--- src/rtl/comp_mult_acc.sv ---
// Pipelined complex multiply-accumulate.
// Four register stages: input capture, partial products, complex sum,
// then accumulate / round / narrow into the output register.
// Each frame closes after ACC_LEN valid samples, or early on i_last.
module comp_mult_acc #(
    parameter int INPUT_WIDTH_I  = 4,
    parameter int INPUT_WIDTH_II = 4,
    parameter int OUTPUT_WIDTH   = 8,
    parameter int ACC_LEN        = 4,
    parameter int SHIFT          = 0,
    parameter int WRAP_SATURATE  = 1
) (
    input  logic                              i_clk,
    input  logic                              i_rst_p,
    input  logic signed [INPUT_WIDTH_I-1:0]   i_a,
    input  logic signed [INPUT_WIDTH_I-1:0]   i_b,
    input  logic signed [INPUT_WIDTH_II-1:0]  i_c,
    input  logic signed [INPUT_WIDTH_II-1:0]  i_d,
    input  logic                              i_valid_data,
    input  logic                              i_conj,
    input  logic                              i_last,
    output logic signed [OUTPUT_WIDTH-1:0]    o_r,
    output logic signed [OUTPUT_WIDTH-1:0]    o_im,
    output logic                              o_valid_data,
    output logic                              o_ovf
);

    // Product, complex-sum and accumulator widths; the accumulator carries
    // enough headroom that a full frame can never overflow internally.
    localparam int PW = INPUT_WIDTH_I + INPUT_WIDTH_II;
    localparam int SW = PW + 1;
    localparam int AW = SW + $clog2(ACC_LEN) + 1;
    localparam int CW = (ACC_LEN > 1) ? $clog2(ACC_LEN) : 1;
    // Width used for rounding and range comparison: one bit above the
    // accumulator so the rounding offset cannot overflow, and never narrower
    // than the output.
    localparam int EW = (AW + 1 > OUTPUT_WIDTH) ? AW + 1 : OUTPUT_WIDTH;

    localparam logic [CW-1:0]        LAST_CNT = CW'(ACC_LEN - 1);
    localparam logic signed [EW-1:0] HALF     = (EW'(1) << SHIFT) >> 1;
    localparam logic signed [EW-1:0] MAX_V    = {{(EW-OUTPUT_WIDTH+1){1'b0}}, {(OUTPUT_WIDTH-1){1'b1}}};
    localparam logic signed [EW-1:0] MIN_V    = {{(EW-OUTPUT_WIDTH+1){1'b1}}, {(OUTPUT_WIDTH-1){1'b0}}};

    // Round half up, then arithmetic shift; HALF is zero when SHIFT is zero.
    function automatic logic signed [EW-1:0] round_shift(input logic signed [AW-1:0] v);
        logic signed [EW-1:0] t;
        t = EW'(v);
        t = (t + HALF) >>> SHIFT;
        return t;
    endfunction

    function automatic logic out_of_range(input logic signed [EW-1:0] v);
        return (v > MAX_V) || (v < MIN_V);
    endfunction

    // Saturate to the nearest bound or drop the upper bits.
    function automatic logic signed [OUTPUT_WIDTH-1:0] narrow(input logic signed [EW-1:0] v);
        if ((WRAP_SATURATE != 0) && (v > MAX_V)) begin
            return MAX_V[OUTPUT_WIDTH-1:0];
        end else if ((WRAP_SATURATE != 0) && (v < MIN_V)) begin
            return MIN_V[OUTPUT_WIDTH-1:0];
        end else begin
            return v[OUTPUT_WIDTH-1:0];
        end
    endfunction

    logic signed [INPUT_WIDTH_I-1:0]  a_p1, b_p1;
    logic signed [INPUT_WIDTH_II-1:0] c_p1, d_p1;
    logic                             conj_p1, last_p1, vld_p1;

    logic signed [PW-1:0] ac_p2, bd_p2, ad_p2, bc_p2;
    logic                 conj_p2, last_p2, vld_p2;

    logic signed [SW-1:0] re_p3, im_p3;
    logic                 last_p3, vld_p3;

    logic signed [AW-1:0] acc_re, acc_im;
    logic [CW-1:0]        cnt;

    logic signed [AW-1:0] sum_re, sum_im;
    logic signed [EW-1:0] rnd_re, rnd_im;
    logic                 close;

    // S1: capture operands and sideband; only the valid flag is reset
    always_ff @(posedge i_clk) begin
        a_p1    <= i_a;
        b_p1    <= i_b;
        c_p1    <= i_c;
        d_p1    <= i_d;
        conj_p1 <= i_conj;
        last_p1 <= i_last;
        if (i_rst_p) begin
            vld_p1 <= 1'b0;
        end else begin
            vld_p1 <= i_valid_data;
        end
    end

    // S2: the four full-width partial products
    always_ff @(posedge i_clk) begin
        ac_p2   <= PW'(a_p1) * PW'(c_p1);
        bd_p2   <= PW'(b_p1) * PW'(d_p1);
        ad_p2   <= PW'(a_p1) * PW'(d_p1);
        bc_p2   <= PW'(b_p1) * PW'(c_p1);
        conj_p2 <= conj_p1;
        last_p2 <= last_p1;
        if (i_rst_p) begin
            vld_p2 <= 1'b0;
        end else begin
            vld_p2 <= vld_p1;
        end
    end

    // S3: complex sum, with the conjugate form selected by conj
    always_ff @(posedge i_clk) begin
        if (conj_p2) begin
            re_p3 <= SW'(ac_p2) + SW'(bd_p2);
            im_p3 <= SW'(bc_p2) - SW'(ad_p2);
        end else begin
            re_p3 <= SW'(ac_p2) - SW'(bd_p2);
            im_p3 <= SW'(ad_p2) + SW'(bc_p2);
        end
        last_p3 <= last_p2;
        if (i_rst_p) begin
            vld_p3 <= 1'b0;
        end else begin
            vld_p3 <= vld_p2;
        end
    end

    // S4 combinational: running sum (restarting on the first sample of a frame) and its rounded form
    always_comb begin
        sum_re = (cnt == '0) ? AW'(re_p3) : acc_re + AW'(re_p3);
        sum_im = (cnt == '0) ? AW'(im_p3) : acc_im + AW'(im_p3);
        close  = (cnt == LAST_CNT) || last_p3;
        rnd_re = round_shift(sum_re);
        rnd_im = round_shift(sum_im);
    end

    // S4 register: accumulate, or emit the narrowed frame result and restart
    always_ff @(posedge i_clk) begin
        if (i_rst_p) begin
            acc_re       <= '0;
            acc_im       <= '0;
            cnt          <= '0;
            o_r          <= '0;
            o_im         <= '0;
            o_valid_data <= 1'b0;
            o_ovf        <= 1'b0;
        end else begin
            o_valid_data <= 1'b0;
            if (vld_p3) begin
                if (close) begin
                    o_r          <= narrow(rnd_re);
                    o_im         <= narrow(rnd_im);
                    o_ovf        <= out_of_range(rnd_re) || out_of_range(rnd_im);
                    o_valid_data <= 1'b1;
                    acc_re       <= '0;
                    acc_im       <= '0;
                    cnt          <= '0;
                end else begin
                    acc_re <= sum_re;
                    acc_im <= sum_im;
                    cnt    <= cnt + CW'(1);
                end
            end
        end
    end

endmodule

--- config.mk ---
export PLATFORM = asap7
export DESIGN_NAME = comp_mult_acc
export DESIGN_NICKNAME = d
export VERILOG_FILES = /design/src/rtl/comp_mult_acc.sv
export SDC_FILE = /design/constraint.sdc
export NUM_CORES = 1
export LEC_CHECK = 0
export BUFFER_PORTS_ARGS = -buffer_cell BUFx4_ASAP7_75t_R
export CAP_MARGIN = 20
export CORE_MARGIN = 2
export CORE_UTILIZATION = 55
export CORNER = BC
export DETAILED_ROUTE_END_ITERATION = 6
export PLACE_DENSITY = 0.76
export SKIP_CTS_REPAIR_TIMING = 1
export SKIP_LAST_GASP = 1
export SLEW_MARGIN = 10
export SYNTH_ARGS = -nofsm -noshare
export SYNTH_HDL_FRONTEND = slang
export SYNTH_SLANG_ARGS = --single-unit
export TNS_END_PERCENT = 10
--- constraint.sdc ---
# times in ps, capacitances in fF
create_clock -name i_clk -period 1030 [get_ports i_clk]
set_input_delay 51.5 -clock i_clk [delete_from_list [all_inputs] [get_ports i_clk]]
set_output_delay 51.5 -clock i_clk [all_outputs]
set_load 5 [all_outputs]
==> run metrics, run 1 <==
final count of pins violating max slew=0; dominant synthesized flop cell=DFFHQNx1; share of the yosys chip area belonging to registers=0.290; register area=34.4 um2; Mean Syn Cell Area=0.133 um2; average vias per placed instance=6.82; clock transition at the register clock pins on the worst setup and hold paths after CTS=11 ps; f_max=2.73 GHz; HPWL after detailed placement=1370 um; Std-Cell Rows=53; average wire per standard cell=1.72 um; diodes inserted=0; final weighted congestion of routability-driven global placement=0.562; maximum single-stage delay on the critical path=56 ps; Yosys Warn Count=1; Hold Worst Slack=5.47 ps; fraction of final layout cells sized beyond drive strength 1=0.403; cell chosen for the clock root=BUFx4; via count of the first global-routing pass=6,625; kind of start point of the critical path=register; global-route wire length before repair=2960 um; via count=7,085; slew at the pin with the worst max-slew slack=170 ps; net count of the finished layout=985; number of port buffers=38; endpoint type of the worst setup path=register; outcome=completed; share of async-settable or async-resettable flops after synthesis=0; crit path cell chain=INVx1 -> AND2x2 -> FAx1 -> FAx1 -> INVx1 -> FAx1 -> INVx1 -> NOR2x1 -> INVx1 -> FAx1 -> FAx1 -> XNOR2x2; cell area after synthesis=119 um2; total global routing overflow=0; Required @ worst endpoint=1086 ps; setup violators final=0; overall power of the completed layout=0.874 mW; number of instances in the synthesized netlist=891; WS Path Type=reg2reg; distinct cell type count after synthesis=44; relative area change from synthesis to final layout=8.76%; placeable core region=209 um2; Final ANT Viol Nets=0; First-pass DRT Iterations=4; clock sinks=118; setup repair after global routing missed its margin=no; arrival time of the worst setup path=422 ps; area of the multi-input gates=76.0 um2; final hold vios=0; Max VDD drop=1810 uV; floorplan die width=18.7 um; setup skew after layout=3.94 ps; Cell Count, Final, Fillers Out=1,039; overall fraction of global-route tracks in use=0.0634; register bit total from synthesis=118; TritonCTS clock tree=done; Synthesized Nets=955; DRC violations left=0; PwrDens=6780 nW/um2; clock buffer depth=2; number of buffers inserted during clock tree synthesis=17; pin count of the biggest net entering global routing=31; placed cells=990; number of max-cap violations=0; static power due to leakage=88.4 nW; Slowest-stage cell, CP=DFFHQNx1; Tcrit/Tclk final=0.355; final wirelength=1790 um; clock latency reported for the late side of the worst-skew pair=62 ps; CP max FO=6; final core occ=0.618; initial standard-cell utilization of the core=0.568; deepest level of the CTS H-tree=4; total negative slack=0 ps; number of design-rule violations left by the first detailed-router iteration=157; library cell appearing most often on the critical path=FAx1; Die ar.=349 um2; count of pins on the block boundary=39; hold crit path type=in2reg; die span in y=18.7 um; # fillers=1,043; worst slew margin relative to its limit=0.470; minimum clock period after layout=366 ps
## where the power goes
part	internal [mW]	switching, mW
Sequential	0.234	0.0480
Combinational	0.215	0.160
Clock	0.146	0.0723
Total	0.594	0.280
## cell type report
type                            count  area share
Multi-Input combinational cell    622       0.589
Inverter                          106      0.0360
Clock buffer                       27      0.0415
Tap cell                          106      0.0240
Clock inverter                      4     0.00226
Timing Repair Buffer               56      0.0403
Sequential cell                   118       0.267
## cells in the mapped netlist, drive strengths merged, types with 17 or more instances
library cell	n	area share
DFFHQN	118	0.29
INV	106	0.039
XNOR2	93	0.13
NOR2	67	0.049
AND2	64	0.047
BUF	45	0.030
AO21	44	0.033
FA	43	0.074
NAND2	38	0.028
OR2	33	0.024
XOR2	30	0.041
AND3	21	0.015
OA21	20	0.017
OR3	18	0.013
OAI22	17	0.021
## cells in the final DEF, fill, tap and decap left out, types with 3 or more instances in the layout
cell	synthesis	final
AND2x2	64	64
OA211x2	15	15
OA21x2	20	20
AO32x1	6	6
NOR2x1	67	67
AO211x2	3	3
OAI21x1	11	11
AO22x1	13	13
MAJx2	16	16
XNOR2x2	91	91
OA22x2	9	9
AO221x1	4	4
INVx3	0	4
AND4x1	8	8
AOI211x1	7	7
BUFx4	0	39
OR4x1	10	10
AOI221x1	3	3
INVx1	106	106
OAI22x1	17	17
OR2x2	33	33
AOI22x1	3	3
XOR2x2	29	29
BUFx10	0	16
OR3x1	17	17
BUFx2	37	20
AO21x1	43	43
DFFHQNx1	118	118
AND3x1	21	21
NAND3x1	3	3
NAND2x1	38	38
FAx1	43	43
AOI21x1	12	12
BUFx12	0	5
## metal layers
layer	up-vias	wire length, um	share of wire	GRT usage
M1	2889	-	-	-
M2	3935	729	0.41	0.139
M3	239	923	0.52	0.132
M4	22	117	0.065	0.0243
M5	0	19	0.011	0.0126
M6	0	0	0	0
M7	-	0	0	0
## final timing paths
kind | startpoint | to | slack (ps) | cells past startpoint
hold reg to reg | last_p2$_DFF_P_ | last_p3$_DFF_P_ | 27 | 1
setup reg to reg | c_p1[3]$_DFF_P_ | ac_p2[6]$_DFF_P_ | 664 | 12
hold / removal | i_c[0] | c_p1[0]$_DFF_P_ | 5 | 2
setup / recovery | c_p1[3]$_DFF_P_ | ac_p2[6]$_DFF_P_ | 664 | 12
## flip-flops by register name (all words and copies together) (netlist names), 2 cells and up
signal  cells
o_r         8
bd_p2       8
a_p1        4
c_p1        4
acc_im     12
re_p3       9
cnt         2
ad_p2       8
b_p1        4
d_p1        4
o_im        8
im_p3       9
acc_re     12
bc_p2       8
ac_p2       8
## worst max-delay path, delay by kind of cell (launching register included)
kind | cells | cell delay (ps)
xor+xnor | 1 | 30
buf+inv | 4 | 65
simple gates | 2 | 34
fa+ha+maj | 5 | 173
flops | 1 | 56
## logic make-up after synthesis
| group | count (synthesis) | share of synthesized area |
|---|---|---|
| AO/OA/AOI/OAI | 174 | 0.181 |
| XOR/XNOR | 123 | 0.167 |
| adder cells (fa/ha/maj) | 59 | 0.0917 |
| buffers and inverters | 151 | 0.0690 |
| flip-flops | 118 | 0.290 |
| AND/OR/NAND/NOR | 266 | 0.202 |
## stage by stage
stage / setup slack [ps] / area, um2
2_1_floorplan: 678 / 119
3_3_place_gp: 664 / 122
3_5_place_dp: 660 / 122
4_1_cts: 663 / 128
5_1_grt: 649 / 129
6_report: 664 / 129
(Power assumes the default switching activity.)
==> run 2: changes to the inputs <==
- ABC_AREA: unset -> 1
- PLACE_DENSITY: 0.76 -> 0.79
- clock period: 1030 -> 300 ps (I/O delays scaled with it)
==> run metrics, run 2 <==
Seq pwr share=0.270; compound-cell area share of the yosys netlist=0.190; number of port buffers=38; fraction of power consumed by combinational cells=0.512; distinct cell type count after synthesis=37; minimum clock period after layout=322 ps; Yosys Warn Count=1; number of max-cap violations=0; total negative slack=-175 ps; most frequent standard cell in the layout excluding fill and tap cells=INVx1; setup skew after layout=5.25 ps; relative area change from synthesis to final layout=16.7%; dominant synthesized flop cell=DFFHQNx1; list of most frequent post-synthesis cells=INVx1, NOR2x1, DFFHQNx1, XOR2x2, NAND2x1; diodes inserted=0; final wirelength=2120 um; # fillers=1,102; static power due to leakage=101 nW; portion of synthesized cell area occupied by the leading cell type=0.270; Mean Syn Cell Area=0.125 um2; WS Path Type=reg2reg; f_max=3.10 GHz; placeable core region=225 um2; clock sinks=118; TritonCTS clock tree=done; M3 routed WL=1160 um; violations in the final reports=setup timing; clock buffer depth=2; area share of xor/xnor cells in the synthesized design=0.157; library cell appearing most often on the critical path=FAx1; worst reg2reg path depth=11; total global routing overflow=0; post-synthesis share of cell area spent on and, or, nand and nor gates=0.224; adder and majority gate portion of the synthesized area=0.0720; initial standard-cell utilization of the core=0.567; dominant combinational cell family by area after synthesis=simple AND/OR/NAND/NOR gates; fraction of power spent switching nets=0.371; Std-Cell Rows=55; setup repair after global routing missed its margin=yes; cell area after synthesis=127 um2; overall fraction of global-route tracks in use=0.0683; final count of pins violating max slew=0; reg-to-reg critical path startpoint=c_p1[1]$_DFF_P_; logic depth of the worst setup path including buffers=11; pin count of the biggest net entering global routing=25; Min-Delay Endpoint=d_p1[2]$_DFF_P_; cell chosen for the clock root=BUFx4; via count of the first global-routing pass=7,450; Hold Path Stages=5; outcome=complete, but fails checks; final weighted congestion of routability-driven global placement=0.556; endpoint type of the worst setup path=register; endpoint of the most critical register-to-register path=ac_p2[5]$_DFF_P_; register bit total from synthesis=118; most frequent cell after synthesis=INVx1; placed cells=1,200; maximum single-stage delay on the critical path=51 ps; DRC violations left=0; Hold Worst Slack=3.82 ps; worst slew margin relative to its limit=0.621; share of async-settable or async-resettable flops after synthesis=0; worst path setup slack after routing=-22.4 ps; switching power=1.29 mW; HPWL after detailed placement=1650 um; share of the yosys chip area belonging to registers=0.270; deepest level of the CTS H-tree=4; arrival time of the worst setup path=373 ps; hold crit path type=in2reg; clock latency reported for the late side of the worst-skew pair=63 ps; relative contribution of the clock network to total power=0.218; internal power consumption=2.18 mW; beginning of the worst hold path=i_d[2]; worst reg2reg setup slack=-22 ps; number of buffers inserted during clock tree synthesis=17; cell type group with the largest total delay on the critical path=adder cells; Slowest-stage cell, CP=DFFHQNx2; CP max FO=4; average wire per standard cell=1.62 um; slew at the pin with the worst max-slew slack=121 ps; number of instances in the synthesized netlist=1,022; via count=8,015; M4 routed wirelength=140 um; fraction of final layout cells sized beyond drive strength 1=0.380; kind of start point of the critical path=register; final hold vios=0; largest registers=acc_im (12), acc_re (12); buffers and inverters on the worst path=5; net count of the finished layout=1,251; Max VDD drop=7970 uV; Tcrit/Tclk final=1.07; M2 wire length=791 um; floorplan die width=19.2 um; PwrDens=23,300 nW/um2; library cell with the largest summed area after synthesis=DFFHQNx1; die span in y=19.2 um; First-pass DRT Iterations=3; Required @ worst endpoint=350 ps; average vias per placed instance=6.12; setup violators final=12; final core occ=0.662; Die ar.=369 um2; Cell Count, Final, Fillers Out=1,309; Synthesized Nets=1,086; Final ANT Viol Nets=0; top area cells in the synthesized netlist=DFFHQNx1, XOR2x2, NOR2x1; highest-count cells in the layout ignoring fill and taps=INVx1, NOR2x1, DFFHQNx1, XOR2x2, BUFx2; global-route wire length before repair=3350 um; number of design-rule violations left by the first detailed-router iteration=117; count of pins on the block boundary=39; clock transition at the register clock pins on the worst setup and hold paths after CTS=12 ps; crit path cell chain=BUFx3 -> NOR2x1 -> INVx1 -> BUFx3 -> FAx1 -> INVx1 -> FAx1 -> XNOR2x2 -> FAx1 -> FAx1 -> INVx1
## run 2: worst min-delay path: stages
cell and delay [ps]:
BUFx2 10, BUFx2 12, BUFx2 12, BUFx4 17, BUFx2 13
## run 2: cells by family after synthesis
| kind of cell | count (synthesis) |
|---|---|
| AND/OR/NAND/NOR | 300 |
| AO/OA/AOI/OAI | 224 |
| buffers and inverters | 210 |
| XOR/XNOR | 124 |
| flip-flops | 118 |
| adder cells (fa/ha/maj) | 46 |
## run 2: layout make-up
| type | count | area, um2 | share of cell area |
|---|---|---|---|
| inverters | 170 | 7.63 | 0.0513 |
| clock buffers | 28 | 5.44 | 0.0366 |
| multi-input cells | 694 | 81.9 | 0.551 |
| repair buffers | 186 | 15.7 | 0.106 |
| clock inverters | 3 | 0.248 | 0.00167 |
| well taps | 110 | 3.21 | 0.0216 |
| flip-flops and latches | 118 | 34.5 | 0.232 |
## run 2: power by group through the flow
stage	clock, mW	sequential [mW]	combinational, mW
floorplan	0	0.924	1.64
global placement	0	0.951	1.73
detailed placement	0	0.954	1.75
CTS	0.760	0.937	1.76
global route	0.785	0.944	1.85
finish	0.757	0.935	1.77
## run 2: metal layers
layer	part of all wire	GRT usage	up-vias
M2	0.37	0.150	4364
M7	0	0	-
M5	0.011	0.0128	0
M1	-	-	3388
M6	0	0	0
M4	0.066	0.0206	30
M3	0.55	0.147	233
## run 2: per-stage QoR
| stage | power, mW | worst slack (ps) | area (um2) |
|---|---|---|---|
| after floorplan | 2.57 | -29.0 | 128 |
| after global placement | 2.69 | -20.9 | 137 |
| after detailed placement | 2.71 | -27.9 | 137 |
| after CTS | 3.45 | -26.8 | 143 |
| after global routing | 3.58 | -35.2 | 149 |
| final | 3.47 | -22.4 | 149 |
## run 2: worst max path at each step
stage,start,endpoint
floorplan,b_p1[0]$_DFF_P_,bd_p2[5]$_DFF_P_
finish,c_p1[1]$_DFF_P_,ac_p2[5]$_DFF_P_
detailed placement,a_p1[2]$_DFF_P_,ac_p2[6]$_DFF_P_
CTS,a_p1[2]$_DFF_P_,ac_p2[5]$_DFF_P_
global route,a_p1[2]$_DFF_P_,ac_p2[5]$_DFF_P_
global placement,d_p1[1]$_DFF_P_,ad_p2[5]$_DFF_P_
==> run 3: changes to the inputs <==
- ABC_AREA: 1 -> unset
- GPL_TIMING_DRIVEN: unset -> 0
- SLEW_MARGIN: 10 -> 5
==> run metrics, run 3 (same netlist as run 1, synthesis figures left out) <==
CP max FO=5; overall fraction of global-route tracks in use=0.0674; clock latency reported for the late side of the worst-skew pair=62 ps; final core occ=0.692; largest registers=acc_im (12), acc_re (12); die span in y=18.7 um; Tcrit/Tclk final=1.12; worst path setup slack after routing=-35.4 ps; Final ANT Viol Nets=0; relative area change from synthesis to final layout=21.8%; area of the multi-input gates=76.4 um2; via count=8,071; total negative slack=-676 ps; hold crit path type=in2reg; floorplan die width=18.7 um; diodes inserted=0; Hold Path Stages=4; worst reg2reg setup slack=-35 ps; TritonCTS clock tree=done; net count of the finished layout=1,141; placeable core region=209 um2; beginning of the worst hold path=i_rst_p; Die ar.=349 um2; clock sinks=118; setup violators final=33; number of max-cap violations=0; pre-CTS setup slack=-68.4 ps; worst reg2reg path depth=12; final hold vios=0; First-pass DRT Iterations=6; Required @ worst endpoint=353 ps; Max VDD drop=7770 uV; # fillers=943; pin count of the biggest net entering global routing=17; number of port buffers=38; setup skew after layout=3.98 ps; kind of start point of the critical path=register; highest-count cells in the layout ignoring fill and taps=DFFHQNx1, BUFx2, INVx1, XNOR2x2, NOR2x1; DRC violations left=0; deepest level of the CTS H-tree=4; most frequent standard cell in the layout excluding fill and tap cells=DFFHQNx1; Hold Worst Slack=3.62 ps; minimum clock period after layout=335 ps; f_max=2.98 GHz; cell chosen for the clock root=BUFx4; number of design-rule violations left by the first detailed-router iteration=145; count of pins on the block boundary=39; reg-to-reg critical path startpoint=a_p1[2]$_DFF_P_; PwrDens=23,000 nW/um2; initial standard-cell utilization of the core=0.568; violations in the final reports=setup timing; clock buffer depth=2; worst slew margin relative to its limit=0.788; outcome=complete, but fails checks; average vias per placed instance=6.75; final weighted congestion of routability-driven global placement=0.561; fraction of final layout cells sized beyond drive strength 1=0.504; number of buffers inserted during clock tree synthesis=17; average wire per standard cell=1.85 um; global-route wire length before repair=3110 um; endpoint type of the worst setup path=register; clock transition at the register clock pins on the worst setup and hold paths after CTS=12 ps; endpoint of the most critical register-to-register path=ac_p2[6]$_DFF_P_; arrival time of the worst setup path=388 ps; setup repair after global routing missed its margin=yes; final count of pins violating max slew=0; register area=34.5 um2; static power due to leakage=102 nW; Min-Delay Endpoint=vld_p2$_SDFF_PP0_; HPWL after detailed placement=1490 um; Std-Cell Rows=53; total global routing overflow=0; final wirelength=2210 um; slew at the pin with the worst max-slew slack=67.9 ps; via count of the first global-routing pass=6,725; WS Path Type=reg2reg
run 3: changes by cell type in the layout (fill, tap and decap cells not counted), sizes merged, moves of 18 or more:
cell   previous run  this run
NOR2            133        67
XOR2             95        30
XNOR2            29        93
INV             173       112
AOI21            62        12
NAND2            84        38
OAI21            55        11
OR2               3        33
AO21             68        44
BUF             214       238
OR3               0        18
run 3: final cells by class:
type | instances | share of cell area
multi-input cells | 622 | 0.529
flip-flops and latches | 118 | 0.239
repair buffers | 168 | 0.0981
clock buffers | 26 | 0.0478
inverters | 106 | 0.0327
plain buffers | 44 | 0.0279
well taps | 106 | 0.0214
clock inverters | 6 | 0.00394
run 3: routing by layer:
metal,routed length (um),GRT usage,vias to the layer above
M3,1230,0.145,356
M4,180,0.0223,36
M2,763,0.146,4477
M6,0,0,0
M5,33,0.0114,0
M1,-,-,3202
M7,0,0,-
run 3: worst max-delay path by stage:
| stage | start | to | slack [ps] | cells past startpoint |
|---|---|---|---|---|
| floorplan | d_p1[3]$_DFF_P_ | ad_p2[5]$_DFF_P_ | -39 | 9 |
| global placement | d_p1[3]$_DFF_P_ | ad_p2[5]$_DFF_P_ | -65 | 9 |
| detailed placement | d_p1[3]$_DFF_P_ | ad_p2[5]$_DFF_P_ | -68 | 9 |
| CTS | d_p1[3]$_DFF_P_ | ad_p2[5]$_DFF_P_ | -64 | 9 |
| global route | a_p1[2]$_DFF_P_ | ac_p2[6]$_DFF_P_ | -51 | 12 |
| finish | a_p1[2]$_DFF_P_ | ac_p2[6]$_DFF_P_ | -35 | 12 |
run 3: critical path: stages (launching register included):
cell	delay, ps
DFFHQNx2	50
BUFx6f	19
NOR2x1	10
FAx1	47
FAx1	43
INVx1	14
FAx1	39
INVx1	13
NOR2x1	10
INVx2	8
FAx1	18
FAx1	26
XNOR2x2	26
run 3: power by group:
group	switching, mW	internal, mW	total [mW]
registers	0.117	0.802	0.919
clock network	0.287	0.683	0.970
logic	0.628	0.805	1.43
run 3: through the flow:
step                      cell area (um2)  total power, mW  cells
after floorplan                       119             2.19    891
after global placement                126             2.27   1035
after detailed placement              126             2.29   1035
after CTS                             133             3.25   1067
after global routing                  144             3.41   1196
final                                 144             3.32   1196
